[src/rtl/multicycle_ctrl_pkg.sv]
// Shared definitions for the multicycle control unit: state encodings,
// opcode/funct constants, ALU control codes and ALU operation classes.
package multicycle_ctrl_pkg;

  typedef enum logic [3:0] {
    S_FETCH   = 4'd0,
    S_DECODE  = 4'd1,
    S_MEMADR  = 4'd2,
    S_MEMRD   = 4'd3,
    S_MEMWB   = 4'd4,
    S_MEMWR   = 4'd5,
    S_EXEC    = 4'd6,
    S_RWB     = 4'd7,
    S_BRANCH  = 4'd8,
    S_JUMP    = 4'd9,
    S_ADDIEX  = 4'd10,
    S_ADDIWB  = 4'd11,
    S_HALT    = 4'd12
  } state_e;

  // ALU operation class handed from the FSM to the ALU control decoder
  typedef enum logic [1:0] {
    ALUOP_NONE  = 2'd0,
    ALUOP_ADD   = 2'd1,
    ALUOP_SUB   = 2'd2,
    ALUOP_FUNCT = 2'd3
  } aluop_e;

  localparam logic [5:0] OP_RTYPE = 6'h00;
  localparam logic [5:0] OP_LW    = 6'h23;
  localparam logic [5:0] OP_SW    = 6'h2B;
  localparam logic [5:0] OP_BEQ   = 6'h04;
  localparam logic [5:0] OP_J     = 6'h02;
  localparam logic [5:0] OP_ADDI  = 6'h08;

  localparam logic [5:0] FN_ADD = 6'h20;
  localparam logic [5:0] FN_SUB = 6'h22;
  localparam logic [5:0] FN_AND = 6'h24;
  localparam logic [5:0] FN_OR  = 6'h25;
  localparam logic [5:0] FN_SLT = 6'h2A;

  localparam logic [3:0] ALU_AND = 4'b0000;
  localparam logic [3:0] ALU_OR  = 4'b0001;
  localparam logic [3:0] ALU_ADD = 4'b0010;
  localparam logic [3:0] ALU_SUB = 4'b0110;
  localparam logic [3:0] ALU_SLT = 4'b0111;

endpackage

[src/rtl/multicycle_ctrl_alu_ctrl_decode.sv]
// Combinational ALU control: maps the FSM's ALU operation class plus the
// R-type funct field onto the 4-bit ALU control code, and flags whether the
// funct field names a supported R-type operation.
module alu_ctrl_decode
  import multicycle_ctrl_pkg::*;
(
  input  aluop_e     aluop_i,
  input  logic [5:0] funct_i,
  output logic [3:0] alu_ctl_o,
  output logic       funct_valid_o
);

  logic [3:0] funct_ctl;

  // Funct decode, independent of the current operation class
  always_comb begin
    funct_ctl     = ALU_AND;
    funct_valid_o = 1'b1;
    case (funct_i)
      FN_ADD:  funct_ctl = ALU_ADD;
      FN_SUB:  funct_ctl = ALU_SUB;
      FN_AND:  funct_ctl = ALU_AND;
      FN_OR:   funct_ctl = ALU_OR;
      FN_SLT:  funct_ctl = ALU_SLT;
      default: funct_valid_o = 1'b0;
    endcase
  end

  // Select the ALU code by operation class; idle states drive 0000
  always_comb begin
    alu_ctl_o = 4'b0000;
    case (aluop_i)
      ALUOP_ADD:   alu_ctl_o = ALU_ADD;
      ALUOP_SUB:   alu_ctl_o = ALU_SUB;
      ALUOP_FUNCT: alu_ctl_o = funct_ctl;
      default:     alu_ctl_o = 4'b0000;
    endcase
  end

endmodule

[src/rtl/multicycle_ctrl.sv]
// Multicycle control unit for the MIPS-subset core: state register,
// next-state logic, Moore output decode and retired-instruction counter.
module multicycle_ctrl
  import multicycle_ctrl_pkg::*;
#(
  parameter bit MEM_WAIT_EN = 1'b1,
  parameter int CNT_W       = 32
) (
  input  logic             clk_i,
  input  logic             rst_i,
  input  logic [5:0]       opcode_i,
  input  logic [5:0]       funct_i,
  input  logic             zero_i,
  input  logic             mem_ready_i,
  output logic             pc_write_o,
  output logic             pc_write_cond_o,
  output logic             iord_o,
  output logic             mem_read_o,
  output logic             mem_write_o,
  output logic             ir_write_o,
  output logic             reg_dst_o,
  output logic             mem_to_reg_o,
  output logic             reg_write_o,
  output logic             alu_src_a_o,
  output logic [1:0]       alu_src_b_o,
  output logic [3:0]       alu_ctl_o,
  output logic [1:0]       pc_source_o,
  output logic             halted_o,
  output logic [3:0]       state_o,
  output logic [CNT_W-1:0] instr_count_o
);

  state_e           state_q, state_d;
  logic [CNT_W-1:0] count_q;
  logic             mem_ready;
  logic             funct_valid;
  aluop_e           aluop;
  logic             pc_write, pc_write_cond, mem_read, mem_write, ir_write, reg_write;

  // Zero only gates the PC enable in the datapath; the controller ignores it
  logic unused_zero;
  assign unused_zero = zero_i;

  assign mem_ready = MEM_WAIT_EN ? mem_ready_i : 1'b1;

  alu_ctrl_decode u_alu_dec (
    .aluop_i       (aluop),
    .funct_i       (funct_i),
    .alu_ctl_o     (alu_ctl_o),
    .funct_valid_o (funct_valid)
  );

  // State register
  always_ff @(posedge clk_i or posedge rst_i) begin
    if (rst_i) state_q <= S_FETCH;
    else       state_q <= state_d;
  end

  // Next-state logic
  always_comb begin
    state_d = state_q;
    case (state_q)
      S_FETCH:  if (mem_ready) state_d = S_DECODE;
      S_DECODE: begin
        case (opcode_i)
          OP_RTYPE:     state_d = funct_valid ? S_EXEC : S_HALT;
          OP_LW, OP_SW: state_d = S_MEMADR;
          OP_BEQ:       state_d = S_BRANCH;
          OP_J:         state_d = S_JUMP;
          OP_ADDI:      state_d = S_ADDIEX;
          default:      state_d = S_HALT;
        endcase
      end
      S_MEMADR: state_d = (opcode_i == OP_LW) ? S_MEMRD : S_MEMWR;
      S_MEMRD:  if (mem_ready) state_d = S_MEMWB;
      S_MEMWR:  if (mem_ready) state_d = S_FETCH;
      S_EXEC:   state_d = S_RWB;
      S_ADDIEX: state_d = S_ADDIWB;
      S_MEMWB, S_RWB, S_BRANCH, S_JUMP, S_ADDIWB: state_d = S_FETCH;
      S_HALT:   state_d = S_HALT;
      default:  state_d = S_FETCH;
    endcase
  end

  // Moore output decode; only PCWrite/IRWrite in FETCH follow MemReady
  always_comb begin
    pc_write        = 1'b0;
    pc_write_cond   = 1'b0;
    iord_o          = 1'b0;
    mem_read        = 1'b0;
    mem_write       = 1'b0;
    ir_write        = 1'b0;
    reg_dst_o       = 1'b0;
    mem_to_reg_o    = 1'b0;
    reg_write       = 1'b0;
    alu_src_a_o     = 1'b0;
    alu_src_b_o     = 2'd0;
    pc_source_o     = 2'd0;
    aluop           = ALUOP_NONE;
    halted_o        = 1'b0;
    case (state_q)
      S_FETCH: begin
        mem_read    = 1'b1;
        alu_src_b_o = 2'd1;
        aluop       = ALUOP_ADD;
        pc_write    = mem_ready;
        ir_write    = mem_ready;
      end
      S_DECODE: begin
        alu_src_b_o = 2'd3;
        aluop       = ALUOP_ADD;
      end
      S_MEMADR, S_ADDIEX: begin
        alu_src_a_o = 1'b1;
        alu_src_b_o = 2'd2;
        aluop       = ALUOP_ADD;
      end
      S_MEMRD: begin
        mem_read = 1'b1;
        iord_o   = 1'b1;
      end
      S_MEMWB: begin
        reg_write    = 1'b1;
        mem_to_reg_o = 1'b1;
      end
      S_MEMWR: begin
        mem_write = 1'b1;
        iord_o    = 1'b1;
      end
      S_EXEC: begin
        alu_src_a_o = 1'b1;
        aluop       = ALUOP_FUNCT;
      end
      S_RWB: begin
        reg_write = 1'b1;
        reg_dst_o = 1'b1;
      end
      S_BRANCH: begin
        alu_src_a_o   = 1'b1;
        aluop         = ALUOP_SUB;
        pc_write_cond = 1'b1;
        pc_source_o   = 2'd1;
      end
      S_JUMP: begin
        pc_write    = 1'b1;
        pc_source_o = 2'd2;
      end
      S_ADDIWB: reg_write = 1'b1;
      S_HALT:   halted_o  = 1'b1;
      default:  ;
    endcase
  end

  // Write strobes are held off for as long as reset is asserted
  assign pc_write_o      = pc_write      & ~rst_i;
  assign pc_write_cond_o = pc_write_cond & ~rst_i;
  assign mem_read_o      = mem_read      & ~rst_i;
  assign mem_write_o     = mem_write     & ~rst_i;
  assign ir_write_o      = ir_write      & ~rst_i;
  assign reg_write_o     = reg_write     & ~rst_i;

  // Count an instruction each time the FSM returns to FETCH
  always_ff @(posedge clk_i or posedge rst_i) begin
    if (rst_i)                                       count_q <= '0;
    else if (state_q != S_FETCH && state_d == S_FETCH) count_q <= count_q + CNT_W'(1);
  end

  assign state_o       = state_q;
  assign instr_count_o = count_q;

endmodule

[config.mk]
export PLATFORM = asap7
export DESIGN_NAME = multicycle_ctrl
export DESIGN_NICKNAME = d
export VERILOG_FILES = /design/src/rtl/multicycle_ctrl_pkg.sv /design/src/rtl/multicycle_ctrl_alu_ctrl_decode.sv /design/src/rtl/multicycle_ctrl.sv
export SDC_FILE = /design/constraint.sdc
export NUM_CORES = 1
export LEC_CHECK = 0
export BUFFER_PORTS_ARGS = -buffer_cell BUFx2_ASAP7_75t_R
export CORE_MARGIN = 1
export CORE_UTILIZATION = 49
export CORNER = BC
export CTS_BUF_LIST = BUFx4_ASAP7_75t_R BUFx8_ASAP7_75t_R BUFx16f_ASAP7_75t_R
export CTS_CLUSTER_SIZE = 40
export DETAILED_ROUTE_END_ITERATION = 10
export HOLD_SLACK_MARGIN = 8.0
export PLACE_DENSITY = 0.8
export SLEW_MARGIN = 20
export SYNTH_ARGS = -nofsm -noshare
export SYNTH_HDL_FRONTEND = slang
export SYNTH_HIERARCHICAL = 1
export SYNTH_MINIMUM_KEEP_SIZE = 0
export SYNTH_SLANG_ARGS = --single-unit
[constraint.sdc]
# times in ps, capacitances in fF
create_clock -name clk_i -period 258 [get_ports clk_i]
set_input_delay 51.6 -clock clk_i [delete_from_list [all_inputs] [get_ports clk_i]]
set_output_delay 51.6 -clock clk_i [all_outputs]
set_load 0.5 [all_outputs]
### Yosys cells after proc, flatten, opt, wreduce, memory -nomap -nowiden

Cells that the tools add are included.

| word-level totals | value |
|---|---|
| logic and storage cells | 72 |
| bits of input ports | 16 |
| output and inout port bits | 55 |
| register bits | 36 |

| cells by class | value |
|---|---|
| bitwise logic cells | 7 |
| equality and inequality tests | 25 |
| multiplexer cells | 24 |
| $add $sub $neg | 1 |
| reduce and logical (&&, ||, !) cells | 13 |

Operators with widths:

| cell | count |
|---|---|
| $eq A6 B6 Y1 const B | 7 |
| $add A32 B1 Y32 const B | 1 |
| $pmux W4 S8 | 1 |
| $eq A4 B4 Y1 const B | 5 |
| $pmux W4 S5 | 1 |
| $eq A4 B3 Y1 const B | 4 |
| $mux W4 | 4 |
| $pmux W2 S3 | 2 |
| $pmux W3 S4 | 1 |
| $mux W1 | 11 |
| $pmux W3 S3 | 1 |
| $eq A4 B2 Y1 const B | 2 |
| $logic_not A4 Y1 | 2 |
| $reduce_or A2 Y1 | 4 |
| $reduce_or A4 Y1 | 2 |
| $and A1 B1 Y1 | 6 |
| $eq A6 B2 Y1 const B | 1 |
| $eq A6 B3 Y1 const B | 1 |
| $eq A6 B4 Y1 const B | 1 |
| $logic_not A6 Y1 | 1 |
| $reduce_or A5 Y1 | 1 |
| $eq A2 B2 Y1 const B | 2 |
| $eq A4 B1 Y1 const B | 1 |
| $pmux W2 S2 | 1 |
| 7 further kinds | 7 |

### Longest topological paths before layout

Gate-level depths: netlist of the first run.

| logic depth | value |
|---|---|
| depth after elaboration | 8 |
| gate-level depth with buffers | 12 |
| depth with buffers taken out | 10 |

### By module

Netlist of the first run, hierarchy kept.

By module, submodules not included:

| module | times used | cells an instance | sequential area each (µm²) | area an instance (µm²) |
|---|---|---|---|---|
| multicycle_ctrl | 1 | 254 | 13.647 | 34.584 |
| alu_ctrl_decode | 1 | 19 | 0.000 | 1.706 |

### Least setup slack after synthesis of the first run

Ideal clock, no wire load.

| timing | value |
|---|---|
| kind | in2reg |
| start | input funct_i[3] |
| end | register count_q[22] (netlist: instr_count_o[22]) |
| data arrival time | 243.6 ps |
| setup slack | -0.8 ps |
| required time | 242.8 ps |
| buffers on the path | 2 |
| cell stages on the path | 12 |
| library setup time | 15.2 ps |
| cells stage by stage | INVx1 > OA211x2 > AND2x2 > INVx1 > OR3x1 > AO32x1 > BUFx3 > AOI211x1 > NAND3x1 > BUFx3 > OR4x1 > XNOR2x1 |

| on the way | value |
|---|---|
| cells in the longest elaborated chain, start to end | 8 |
| elaborated cells between the ends (all ways) | 12 |
| classes of those cells | 5 x eq/ne; 4 x mux; 3 x reduce/logical |

RTL lines:

| what | RTL line | source |
|---|---|---|
| from (decl) | multicycle_ctrl.sv:12 | `input logic [5:0] funct_i,` |
| $eq A6 B6 Y1 | multicycle_ctrl_alu_ctrl_decode.sv:19 | `case (funct_i)` |
| $reduce_or A5 Y1 (no source line) * | -- |  |
| $mux W1 * | multicycle_ctrl_alu_ctrl_decode.sv:19 |  |
| via funct_valid | multicycle_ctrl.sv:36 | `logic funct_valid;` |
| $mux W4 * | multicycle_ctrl.sv:66 | `OP_RTYPE: state_d = funct_valid ? S_EXEC : S_HALT;` |
| $pmux W4 S5 * | multicycle_ctrl.sv:65 | `case (opcode_i)` |
| $pmux W4 S8 * | multicycle_ctrl.sv:62 | `case (state_q)` |
| via state_d[3] | multicycle_ctrl.sv:33 | `state_e state_q, state_d;` |
| $logic_not A4 Y1 * | multicycle_ctrl.sv:165 | `else if (state_q != S_FETCH && state_d == S_FETCH) count_q <= count_q + CNT_W'(1);` |
| $logic_and A1 B1 Y1 * | multicycle_ctrl.sv:165 |  |
| to (signal assigned) | multicycle_ctrl.sv:165 |  |
| to (decl) | multicycle_ctrl.sv:34 | `logic [CNT_W-1:0] count_q;` |

The timed path passes the listed nets; every way through them passes the cells marked *.
A chain may end at the register's enable or synchronous reset.

### Worst setup path in the final report of the first run

| timing | value |
|---|---|
| start | register state_q[1] (netlist: state_o[1]) |
| end | output alu_ctl_o[0] |

| on the way | value |
|---|---|
| cells in the longest elaborated chain, start to end | 5 |
| elaborated cells between the ends (all ways) | 12 |
| classes of those cells | 8 x eq/ne; 2 x mux; 2 x reduce/logical |

RTL lines:

| what | RTL line | source |
|---|---|---|
| from (decl) | multicycle_ctrl.sv:33 |  |
| from (signal assigned) | multicycle_ctrl.sv:56 | `else state_q <= state_d;` |
| $eq A4 B2 Y1 (tied with other cells) | multicycle_ctrl.sv:101 | `case (state_q)` |
| $reduce_or A4 Y1 (no source line) | -- |  |
| $pmux W2 S3 * | multicycle_ctrl.sv:101 |  |
| via aluop[1] | multicycle_ctrl.sv:37 | `aluop_e aluop;` |
| $eq A2 B2 Y1 / $eq A2 B1 Y1 (equally long branches) | multicycle_ctrl_alu_ctrl_decode.sv:32 | `case (aluop_i)` |
| $pmux W3 S3 * | multicycle_ctrl_alu_ctrl_decode.sv:32 |  |
| to (decl) | multicycle_ctrl.sv:26 | `output logic [3:0] alu_ctl_o,` |

Marked as above.

==> implementation parameters, run 1 <==
Parameter                              Value

CTS
  Deepest level of the CTS H-tree    2
  Post-CTS clock slew at the launch and capture registers of the worst setup and hold paths    17 ps
  Clock tree from TritonCTS    built
  Number of sinks on the clock net    36
  Post-CTS Hold Buffers    0
  Insertion delay to the later sink of the worst-skew pair    about 41 ps
  Clock root buffer    BUFx4_ASAP7_75t_R
  Number of buffers added by the clock tree synthesis step    5
  Deepest clock path buffer count    2

Worst setup path
  Worst-path cell with the longest stage delay    DFFASRHQNx1_ASAP7_75t_R
  CP required    just over 200 ps
  Reg-to-reg slack, setup    -2 ps
  Endpoint type of the worst setup path    output pin
  Ordered cell list for the critical path    BUFx6f > BUFx12f > NOR2x2 > AO21x1 > AND2x4 > AND4x1 > OA21x2 > BUFx3
  End of the worst register-to-register path    instr_count_o[13]$_DFFE_PP0P_
  Worst reg-to-reg path cell count    10
  Worst R2R Start    state_o[2]$_DFF_PP0_
  Crit path max fanout    7
  CP Class    flop to output pin
  Data arrival at the endpoint of the critical path    between 200 and 250 ps
  Launching element type of the critical path    flop
  Slowest cell delay on critical path    44 ps

Cells and area
  Fill cell instance count of the final layout    370
  ANT cells    0
  Nets    430
  Combined flip-flop and latch cell area    13.6 um^2
  Leading cell types in the layout, fill and taps excluded    BUFx2_ASAP7_75t_R (66), INVx1_ASAP7_75t_R (46), BUFx3_ASAP7_75t_R (37)
  Final design instance area without fill    49.4 um^2
  Share of final-layout standard cells stronger than drive strength 1    between 40% and 50%
  Multi-input logic area    slightly below 20 um^2
  Commonest non-fill, non-tap cell in the layout    BUFx2_ASAP7_75t_R
  Area growth, synth to finish    36.2%

Placed design
  Placed standard-cell area    approximately 46 um^2
  Quantity of I/O buffers inserted on ports    between 60 and 70
  Half-perimeter wire length of the detailed placement result    579 um
  Weighted congestion at the end of routability-driven global placement    approximately 0.53
  Post-Place Worst Slack    -17.6 ps

Yosys
  Post-synthesis async set-or-reset flop share    between 90% and 100%
  Library cell with the largest summed area after synthesis    DFFASRHQNx1_ASAP7_75t_R
  Flip-flop cell with the highest count after synthesis    DFFASRHQNx1_ASAP7_75t_R
  Area contributors post-synth    DFFASRHQNx1_ASAP7_75t_R (38%), XNOR2x2_ASAP7_75t_R (8.4%), OR3x1_ASAP7_75t_R (6.3%)
  Portion of synthesized cell area occupied by the leading cell type    between 30% and 40%
  YS warnings    33
  Number of cells produced by synthesis    ~270
  Part of the Yosys area used for sequential elements    37.6%
  Number of distinct standard cells referenced by the synthesized netlist    37
  Avg Cell Area, Syn    0.133 um^2
  Synthesis-stage register bit count    36
  Post-synth design cell area    36.3 um^2

Timing
  Rel. slew slack    a little under nine tenths
  Final Cycle Share    101%
  Skew final    ~2.4 ps
  Final Hold Fails    0
  Unrepaired setup endpoints after global routing    true
  Final slew viol count    0
  Final period demand of the worst path    about 260 ps
  Maximum clock frequency    between 3000 and 4000 MHz
  Tightest Pin Transition    around 48 ps
  Number of endpoints failing setup at the final stage    7
  Worst Hold Margin    40.4 ps
  Setup TNS    -17.6 ps
  Final WS setup    -3.65 ps

Job
  Max capacitance violation total    0

Detailed routing
  Number of nets with antenna violations after routing    0
  Number of design rule violations left after detail routing    0
  Violation count after the first detailed-route iteration    55
  Number of vias after detailed routing    between 2000 and 3000
  Drt wl/cell    ~1.6 um
  Number of vias per cell after detailed routing    between 6 and 7
  Routed wire length    between 700 and 800 um
  First-pass iteration count of the detailed router    3

Global route
  Via count of the first global-routing pass    2776
  Total track usage    roughly 8%
  Global-route wire length before repair    approximately 1200 um
  Total overflow reported by the global router    0
  Maximum number of pins on one net before global-route repair    23

Hold path
  Class of the tightest hold or removal check    primary input to asynchronous set/reset pin

Outcome
  Failing checks    setup timing
  Status    finished with violations

Floorplanning
  Die outline area    between 100 and 150 um^2
  DIE HEIGHT    10.6 um
  Core Region    slightly above 70 um^2
  Std cell rows    31
  Chip width    around 11 um
  Total I/O pin count    a little over 70
  Starting utilization of the core area    50.8%

Power and ir drop
  Maximum resistive drop on vdd    between 6000 and 7000 uV
  P_leak    around 30 nW
  Design Power    0.996 mW
  Ratio of total power to cell area    20200 mW/mm^2
-- what timing repair did --
action                     in CTS  in global routing
hold endpoints to repair        0                  0
pin swaps                       0                  6
resized for setup              16                  7
setup buffers                  10                  7
setup endpoints to repair       2                 28
cloned                          0                  3
-- state kept, by name, summed over array words and instances, names as in the netlist --
| name | flops |
|---|---|
| instr_count_o | 32 |
| state_o | 4 |
-- critical path, delay by kind of cell, from the launching register on --
family	cells	cell delay, ps
simple gates	3	46
compound gates	2	32
buf+inv	3	44
flops	1	44
-- worst max path at each step --
stage / start / to / slack, ps / depth (start not counted)
floorplan: funct_i[3] / instr_count_o[22]$_DFFE_PP0P_ / -0.8 / 12
finish: state_o[1]$_DFF_PP0_ / alu_ctl_o[0] / -4 / 8
detailed placement: funct_i[3] / instr_count_o[4]$_DFFE_PP0P_ / -18 / 12
global placement: funct_i[3] / instr_count_o[4]$_DFFE_PP0P_ / -17 / 12
CTS: state_o[2]$_DFF_PP0_ / alu_ctl_o[1] / -2 / 8
global route: state_o[2]$_DFF_PP0_ / instr_count_o[13]$_DFFE_PP0P_ / -8 / 10
-- Yosys cell counts (2+ instances only) --
library cell,n
NOR2x1_ASAP7_75t_R,7
XNOR2x1_ASAP7_75t_R,10
INVx2_ASAP7_75t_R,5
NAND2x1_ASAP7_75t_R,8
BUFx3_ASAP7_75t_R,8
AO32x1_ASAP7_75t_R,2
OR4x1_ASAP7_75t_R,18
OA211x2_ASAP7_75t_R,4
AND2x2_ASAP7_75t_R,18
OAI21x1_ASAP7_75t_R,6
XOR2x2_ASAP7_75t_R,4
OR2x2_ASAP7_75t_R,2
OR5x1_ASAP7_75t_R,7
AO21x1_ASAP7_75t_R,6
AND4x1_ASAP7_75t_R,5
OA21x2_ASAP7_75t_R,6
OR3x1_ASAP7_75t_R,26
XNOR2x2_ASAP7_75t_R,19
DFFASRHQNx1_ASAP7_75t_R,36
INVx1_ASAP7_75t_R,46
BUFx2_ASAP7_75t_R,7
AND3x1_ASAP7_75t_R,8
-- where the power goes --
group	total [mW]	switching, mW	internal, mW
clock network	0.127	0.0751	0.0522
registers	0.208	0.0233	0.185
logic	0.661	0.295	0.366
total	0.996	0.394	0.603
-- metal layers --
layer  wire [um]  part of all wire, %  GRT usage [%]  vias to the layer above
M3           400                   52           17.4                      198
M1             -                    -              -                     1133
M4            87                   11           2.83                       36
M6             0                    0              0                        0
M7             0                    0              0                        -
M5            27                  3.5           2.34                        0
M2           259                   34           17.3                     1575
-- cell type report --
type,count,area share [%]
Inverter,51,4.66
Tap cell,62,3.66
Multi-Input combinational cell,168,39.1
Clock inverter,3,0.442
Tie cell,37,3.27
Clock buffer,5,1.03
Sequential cell,36,27.6
Timing Repair Buffer,115,20.2
-- stage by stage --
step | cells | util (%)
floorplan | 308 | -
global placement | 450 | 64.5
detailed placement | 450 | 64.5
CTS | 467 | 67.7
global route | 477 | 69.2
finish | 477 | 69.2
-- kinds of logic after synthesis --
group	synth area share [%]
AO/OA/AOI/OAI	9.80
flip-flops	37.6
buffers and inverters	10.1
XOR/XNOR	15.0
AND/OR/NAND/NOR	27.3
other	0.241
(Power assumes the default switching activity.)
==> run 2, diff against run 1 <==
Settings changed: GPL_TIMING_DRIVEN from default to 0.
==> implementation parameters, run 2 (synthesis results as in run 1) <==
Parameter                              Value

Outcome
  Status    finished with violations (unchanged)
  Failing checks    setup timing (unchanged)

Cells and area
  Final cell utilization of the core    67.9% (was 69.2%)
  Nets    418 (was 430)
  Final design instance area without fill    48.5 um^2 (was 49.4 um^2)
  ANT cells    0 (unchanged)
  Non-Filler Instances    465 (was 477)
  Fill cell instance count of the final layout    363 (was 370)
  Leading cell types in the layout, fill and taps excluded    BUFx2_ASAP7_75t_R (70), INVx1_ASAP7_75t_R (45), DFFASRHQNx1_ASAP7_75t_R (36), TIEHIx1_ASAP7_75t_R (36), OR3x1_ASAP7_75t_R (26) (was BUFx2_ASAP7_75t_R (66), INVx1_ASAP7_75t_R (46), BUFx3_ASAP7_75t_R (37))
  Max FFs per register    32 (unchanged)
  Share of final-layout standard cells stronger than drive strength 1    45.2% (was 46.5%)
  Commonest non-fill, non-tap cell in the layout    BUFx2_ASAP7_75t_R (unchanged)
  Area growth, synth to finish    33.6% (was 36.2%)

Power and ir drop
  Comb power frac    65.0% (was 66.4%)
  P_leak    29.1 nW (was 30.4 nW)
  Internal portion of total power    0.627 mW (was 0.603 mW)
  Sequential share of power    19.8% (was 20.9%)
  Design Power    1.02 mW (was 0.996 mW)
  Switching fraction of total power    38.4% (was 39.5%)
  Maximum resistive drop on vdd    6010 uV (was 6270 uV)
  Share of total power in the clock network    15.1% (was 12.8%)
  Switching power of the nets    0.392 mW (was 0.394 mW)
  Ratio of total power to cell area    21000 mW/mm^2 (was 20200 mW/mm^2)

Placed design
  Half-perimeter wire length of the detailed placement result    564 um (was 579 um)
  Quantity of I/O buffers inserted on ports    68 (unchanged)
  Weighted congestion at the end of routability-driven global placement    0.534 (was 0.532)
  Post-Place Worst Slack    -27.3 ps (was -17.6 ps)
  Placed standard-cell area    44.6 um^2 (was 46.0 um^2)
  Total instance count after detailed placement    438 (was 450)

Floorplanning
  Die outline area    112 um^2 (unchanged)
  Total I/O pin count    71 (unchanged)
  Core Region    71.4 um^2 (unchanged)
  DIE HEIGHT    10.6 um (unchanged)
  Chip width    10.6 um (unchanged)
  Starting utilization of the core area    50.8% (unchanged)
  Std cell rows    31 (unchanged)

Detailed routing
  Routed wire length    760 um (was 773 um)
  Number of vias per cell after detailed routing    6.12 (was 6.17)
  Drt wl/cell    1.63 um (was 1.62 um)
  Wire length on M4    76 um (was 87 um)
  Number of design rule violations left after detail routing    0 (unchanged)
  Number of vias after detailed routing    2844 (was 2942)
  M2 layer wirelength in the final routing    262 um (was 259 um)
  Number of nets with antenna violations after routing    0 (unchanged)
  Violation count after the first detailed-route iteration    63 (was 55)
  Sum of M3 wire segment lengths after detailed routing    395 um (was 400 um)
  First-pass iteration count of the detailed router    4 (was 3)

Timing
  Unrepaired setup endpoints after global routing    true (unchanged)
  Final slew viol count    0 (unchanged)
  Maximum clock frequency    3830 MHz (was 3820 MHz)
  Tightest Pin Transition    130 ps (was 47.6 ps)
  Skew final    2.21 ps (was 2.44 ps)
  Final WS setup    -3.06 ps (was -3.65 ps)
  Rel. slew slack    59.5% (was 85.1%)
  Number of endpoints failing setup at the final stage    9 (was 7)
  Final period demand of the worst path    261 ps (was 262 ps)
  Final Cycle Share    101% (about the same)
  Final Hold Fails    0 (unchanged)

Worst setup path
  Data arrival at the endpoint of the critical path    209 ps (was 210 ps)
  Crit path max fanout    10 (was 7)
  CP required    206 ps (about the same)
  Endpoint type of the worst setup path    output pin (unchanged)
  CP Class    flop to output pin (unchanged)
  Launching element type of the critical path    flop (unchanged)

CTS
  Post-CTS clock slew at the launch and capture registers of the worst setup and hold paths    16 ps (was 17 ps)
  Number of buffers added by the clock tree synthesis step    5 (unchanged)
  Number of sinks on the clock net    36 (unchanged)
  Insertion delay to the later sink of the worst-skew pair    41 ps (about the same)
  Deepest clock path buffer count    2 (unchanged)
  Clock tree from TritonCTS    built (unchanged)
  Deepest level of the CTS H-tree    2 (unchanged)
  Clock root buffer    BUFx4_ASAP7_75t_R (unchanged)

Global route
  Global-route wire length before repair    1240 um (was 1220 um)
  Via count of the first global-routing pass    2740 (was 2776)
  Total overflow reported by the global router    0 (unchanged)
  Total track usage    8.46% (was 8.21%)
  Maximum number of pins on one net before global-route repair    40 (was 23)

Job
  Max capacitance violation total    0 (unchanged)

Hold path
  Class of the tightest hold or removal check    primary input to asynchronous set/reset pin (unchanged)
==> run 2: metrics by stage <==
step	setup TNS (ps)	hold WS [ps]
after floorplan	-3.03	43.7
after global placement	-684	45.4
after detailed placement	-700	46.5
after CTS	-3.90	41.8
after global routing	-221	42.8
final	-8.32	40.0
==> run 2: final timing paths <==
| path | startpoint | end | slack (ps) | depth (start not counted) |
|---|---|---|---|---|
| max | state_o[3]$_DFF_PP0_ | alu_ctl_o[1] | -3 | 7 |
| min | rst_i | state_o[1]$_DFF_PP0_ | 40 | 2 |
| max reg2reg | state_o[2]$_DFF_PP0_ | instr_count_o[11]$_DFFE_PP0P_ | -1 | 10 |
| min reg2reg | instr_count_o[8]$_DFFE_PP0P_ | instr_count_o[8]$_DFFE_PP0P_ | 46 | 2 |
| max in group asynchronous | rst_i | instr_count_o[13]$_DFFE_PP0P_ | 192 | 2 |
| min in group clk_i | instr_count_o[8]$_DFFE_PP0P_ | instr_count_o[8]$_DFFE_PP0P_ | 46 | 2 |
==> run 2: power groups by stage <==
| stage | Clock (mW) | Sequential (mW) | Combinational [mW] |
|---|---|---|---|
| after floorplan | 0 | 0.210 | 0.397 |
| after global placement | 0 | 0.213 | 0.504 |
| after detailed placement | 0 | 0.214 | 0.505 |
| after CTS | 0.157 | 0.202 | 0.595 |
| after global routing | 0.162 | 0.204 | 0.690 |
| final | 0.154 | 0.202 | 0.663 |
==> run 2: worst max-delay path: stages, from the launching register on <==
cell,delay [ps]
DFFASRHQNx1_ASAP7_75t_R,40
BUFx3_ASAP7_75t_R,21
BUFx4f_ASAP7_75t_R,21
AO21x1_ASAP7_75t_R,18
AND2x4_ASAP7_75t_R,16
XOR2x2_ASAP7_75t_R,18
AO21x2_ASAP7_75t_R,17
BUFx3_ASAP7_75t_R,12
==> run 2: layer usage <==
metal	vias to the layer above	track usage [%]	share of wire [%]
M6	0	0	0
M2	1544	17.1	34
M1	1111	-	-
M4	39	3.52	10
M3	150	18.2	52
M5	0	2.23	3.3
M7	-	0	0
==> run 2: area by class of cell <==
class / instances / area, um^2 / share of cell area [%]
multi-input cells: 168 / 19.4 / 40.0
flip-flops and latches: 36 / 13.6 / 28.1
repair buffers: 87 / 6.82 / 14.1
inverters: 51 / 2.33 / 4.81
plain buffers: 16 / 1.92 / 3.97
well taps: 62 / 1.81 / 3.73
tie cells: 37 / 1.62 / 3.34
clock buffers: 7 / 0.860 / 1.77
clock inverters: 1 / 0.0729 / 0.150
==> run 2: what timing repair did <==
item / in CTS / in global routing
pin swaps: 3 / 5
cloned: 0 / 1
setup buffers: 11 / 7
hold buffers: 0 / 0
resized for setup: 26 / 6
setup endpoints to repair: 29 / 30
==> run 3, diff against run 2 <==
Settings changed: ABC_AREA from default to 0, CORE_UTILIZATION 49 to 50, CTS_BUF_LIST BUFx4_ASAP7_75t_R BUFx8_ASAP7_75t_R BUFx16f_ASAP7_75t_R to BUFx2_ASAP7_75t_R, PLACE_DENSITY 0.8 to 0.81.
==> implementation parameters, run 3 (synthesis results as in run 1) <==
Parameter                              Value

Floorplanning
  Std cell rows    31 (unchanged)
  Die outline area    111 um^2 (was 112 um^2)
  DIE HEIGHT    10.5 um (was 10.6 um)
  Total I/O pin count    71 (unchanged)
  Core Region    71.0 um^2 (was 71.4 um^2)
  Chip width    10.5 um (was 10.6 um)
  Starting utilization of the core area    51.1% (was 50.8%)

Worst setup path
  Worst reg-to-reg path cell count    10 (unchanged)
  Ordered cell list for the critical path    BUFx6f > BUFx12f > NAND2x2 > NOR2x1 > AO21x2 > XOR2x2 > AO21x2 > BUFx3 (was BUFx3 > BUFx4f > AO21x1 > AND2x4 > XOR2x2 > AO21x2 > BUFx3)
  Worst R2R Start    state_o[0]$_DFF_PP0_ (was state_o[2]$_DFF_PP0_)
  CP required    206 ps (about the same)
  Worst-path cell with the longest stage delay    DFFASRHQNx1_ASAP7_75t_R (unchanged)
  Crit path max fanout    5 (was 10)
  Slowest cell delay on critical path    46 ps (was 40 ps)
  Launching element type of the critical path    flop (unchanged)
  End of the worst register-to-register path    instr_count_o[28]$_DFFE_PP0P_ (was instr_count_o[11]$_DFFE_PP0P_)
  Reg-to-reg slack, setup    -3 ps (was -1 ps)
  Cell family contributing the most delay on the critical path    flip-flops (was buffers and inverters)
  Endpoint type of the worst setup path    output pin (unchanged)
  Worst Path Buf+Inv    3 (unchanged)
  Data arrival at the endpoint of the critical path    213 ps (was 209 ps)
  Crit path depth    8 (was 7)
  CP Class    flop to output pin (unchanged)
  Cell repeated most along the worst path    AO21x2_ASAP7_75t_R (was BUFx3_ASAP7_75t_R)

Cells and area
  Final cell utilization of the core    68.8% (was 67.9%)
  Max FFs per register    32 (unchanged)
  Commonest non-fill, non-tap cell in the layout    BUFx2_ASAP7_75t_R (unchanged)
  Area growth, synth to finish    34.6% (was 33.6%)
  Nets    423 (was 418)
  ANT cells    0 (unchanged)
  Share of final-layout standard cells stronger than drive strength 1    46.1% (was 45.2%)
  Leading cell types in the layout, fill and taps excluded    BUFx2_ASAP7_75t_R (76), INVx1_ASAP7_75t_R (45), DFFASRHQNx1_ASAP7_75t_R (36), TIEHIx1_ASAP7_75t_R (36), OR3x1_ASAP7_75t_R (26) (was BUFx2_ASAP7_75t_R (70), INVx1_ASAP7_75t_R (45), DFFASRHQNx1_ASAP7_75t_R (36), TIEHIx1_ASAP7_75t_R (36), OR3x1_ASAP7_75t_R (26))

CTS
  Post-CTS clock slew at the launch and capture registers of the worst setup and hold paths    25 ps (was 16 ps)
  Deepest clock path buffer count    2 (unchanged)
  Insertion delay to the later sink of the worst-skew pair    39 ps (was 41 ps)
  Post-CTS Hold Buffers    0 (unchanged)
  Clock tree from TritonCTS    built (unchanged)
  Clock root buffer    BUFx2_ASAP7_75t_R (was BUFx4_ASAP7_75t_R)
  Number of buffers added by the clock tree synthesis step    5 (unchanged)
  Number of sinks on the clock net    36 (unchanged)
  Deepest level of the CTS H-tree    2 (unchanged)

Timing
  Maximum clock frequency    3770 MHz (was 3830 MHz)
  Rel. slew slack    56.2% (was 59.5%)
  Skew final    3.87 ps (was 2.21 ps)
  Final Hold Fails    0 (unchanged)
  Tightest Pin Transition    140 ps (was 130 ps)
  Unrepaired setup endpoints after global routing    true (unchanged)
  Final Cycle Share    103% (was 101%)
  Final WS setup    -7.02 ps (was -3.06 ps)
  Final period demand of the worst path    265 ps (was 261 ps)
  Final slew viol count    0 (unchanged)
  Number of endpoints failing setup at the final stage    13 (was 9)

Power and ir drop
  Design Power    1.01 mW (was 1.02 mW)
  P_leak    29.5 nW (was 29.1 nW)
  Maximum resistive drop on vdd    5730 uV (was 6010 uV)
  Ratio of total power to cell area    20600 mW/mm^2 (was 21000 mW/mm^2)

Placed design
  Half-perimeter wire length of the detailed placement result    563 um (was 564 um)
  Quantity of I/O buffers inserted on ports    68 (unchanged)
  Weighted congestion at the end of routability-driven global placement    0.534 (about the same)

Detailed routing
  Violation count after the first detailed-route iteration    65 (was 63)
  Number of nets with antenna violations after routing    0 (unchanged)
  Number of design rule violations left after detail routing    0 (unchanged)
  Number of vias after detailed routing    2967 (was 2844)
  Number of vias per cell after detailed routing    6.31 (was 6.12)
  Drt wl/cell    1.67 um (was 1.63 um)
  Routed wire length    787 um (was 760 um)
  First-pass iteration count of the detailed router    3 (was 4)

Job
  Max capacitance violation total    0 (unchanged)

Hold path
  Class of the tightest hold or removal check    primary input to asynchronous set/reset pin (unchanged)

Global route
  Via count of the first global-routing pass    2698 (was 2740)
  Global-route wire length before repair    1230 um (was 1240 um)
  Total overflow reported by the global router    0 (unchanged)
  Total track usage    8.47% (was 8.46%)
  Maximum number of pins on one net before global-route repair    40 (unchanged)

Outcome
  Failing checks    setup timing (unchanged)
  Status    finished with violations (unchanged)
==> run 3: cell count changes in the layout (fill, tap and decap cells not counted), sizes merged <==
cell,change
INV,+2
BUF,+3
==> run 3: per-stage QoR <==
step / instances / setup WS (ps) / instance area [um^2] / setup TNS (ps) / hold slack [ps]
6_report: 470 / -7.02 / 48.8 / -33.1 / 37.3
5_1_grt: 470 / -13.9 / 48.8 / -160 / 40.9
4_1_cts: 458 / -6.10 / 47.2 / -7.17 / 41.3
3_5_place_dp: 438 / -27.2 / 44.6 / -719 / 46.6
3_3_place_gp: 438 / -26.6 / 44.6 / -705 / 45.5
2_1_floorplan: 308 / -0.819 / 37.8 / -3.03 / 43.7
==> run 3: report_power, final <==
| part | internal [mW] | leakage, nW | switching, mW | total [mW] |
|---|---|---|---|---|
| sequential | 0.184 | 3.83 | 0.0166 | 0.201 |
| clock | 0.0309 | 0.332 | 0.0729 | 0.104 |
| combinational | 0.384 | 25.4 | 0.318 | 0.702 |
| total | 0.599 | 29.5 | 0.407 | 1.01 |
==> run 3: area by class of cell <==
type	count	area (um^2)
Clock buffer	5	0.365
Fill cell	386	22.1
Sequential cell	36	13.6
Tie cell	37	1.62
Multi-Input combinational cell	168	19.6
Inverter	51	2.36
Tap cell	62	1.81
Clock inverter	3	0.190
Timing Repair Buffer	92	7.30
Buffer	16	1.95
==> run 3: worst max-delay path by stage <==
stage                               startpoint  slack (ps)                             to
after floorplan                     funct_i[3]        -0.8  instr_count_o[22]$_DFFE_PP0P_
after global placement              funct_i[3]         -27  instr_count_o[22]$_DFFE_PP0P_
after detailed placement            funct_i[3]         -27  instr_count_o[20]$_DFFE_PP0P_
after CTS                 state_o[1]$_DFF_PP0_          -6                   alu_ctl_o[1]
after global routing      state_o[2]$_DFF_PP0_         -14                   alu_ctl_o[1]
final                     state_o[2]$_DFF_PP0_          -7                   alu_ctl_o[1]
==> run 3: what timing repair did <==
item,in CTS,in global routing
setup endpoints to repair,32,21
gates resized for setup,27,13
gates cloned,1,3
setup buffers,11,9
pin swaps,4,8
==> run 3: layer usage <==
metal  global-route usage (%)  vias up  routed length [um]
M1                          -     1122                   -
M2                       18.3     1557                 264
M3                       17.6      251                 407
M4                       2.79       37                  88
M5                       2.52        0                  25
M6                          0        0                   0
M7                          0        -                   0
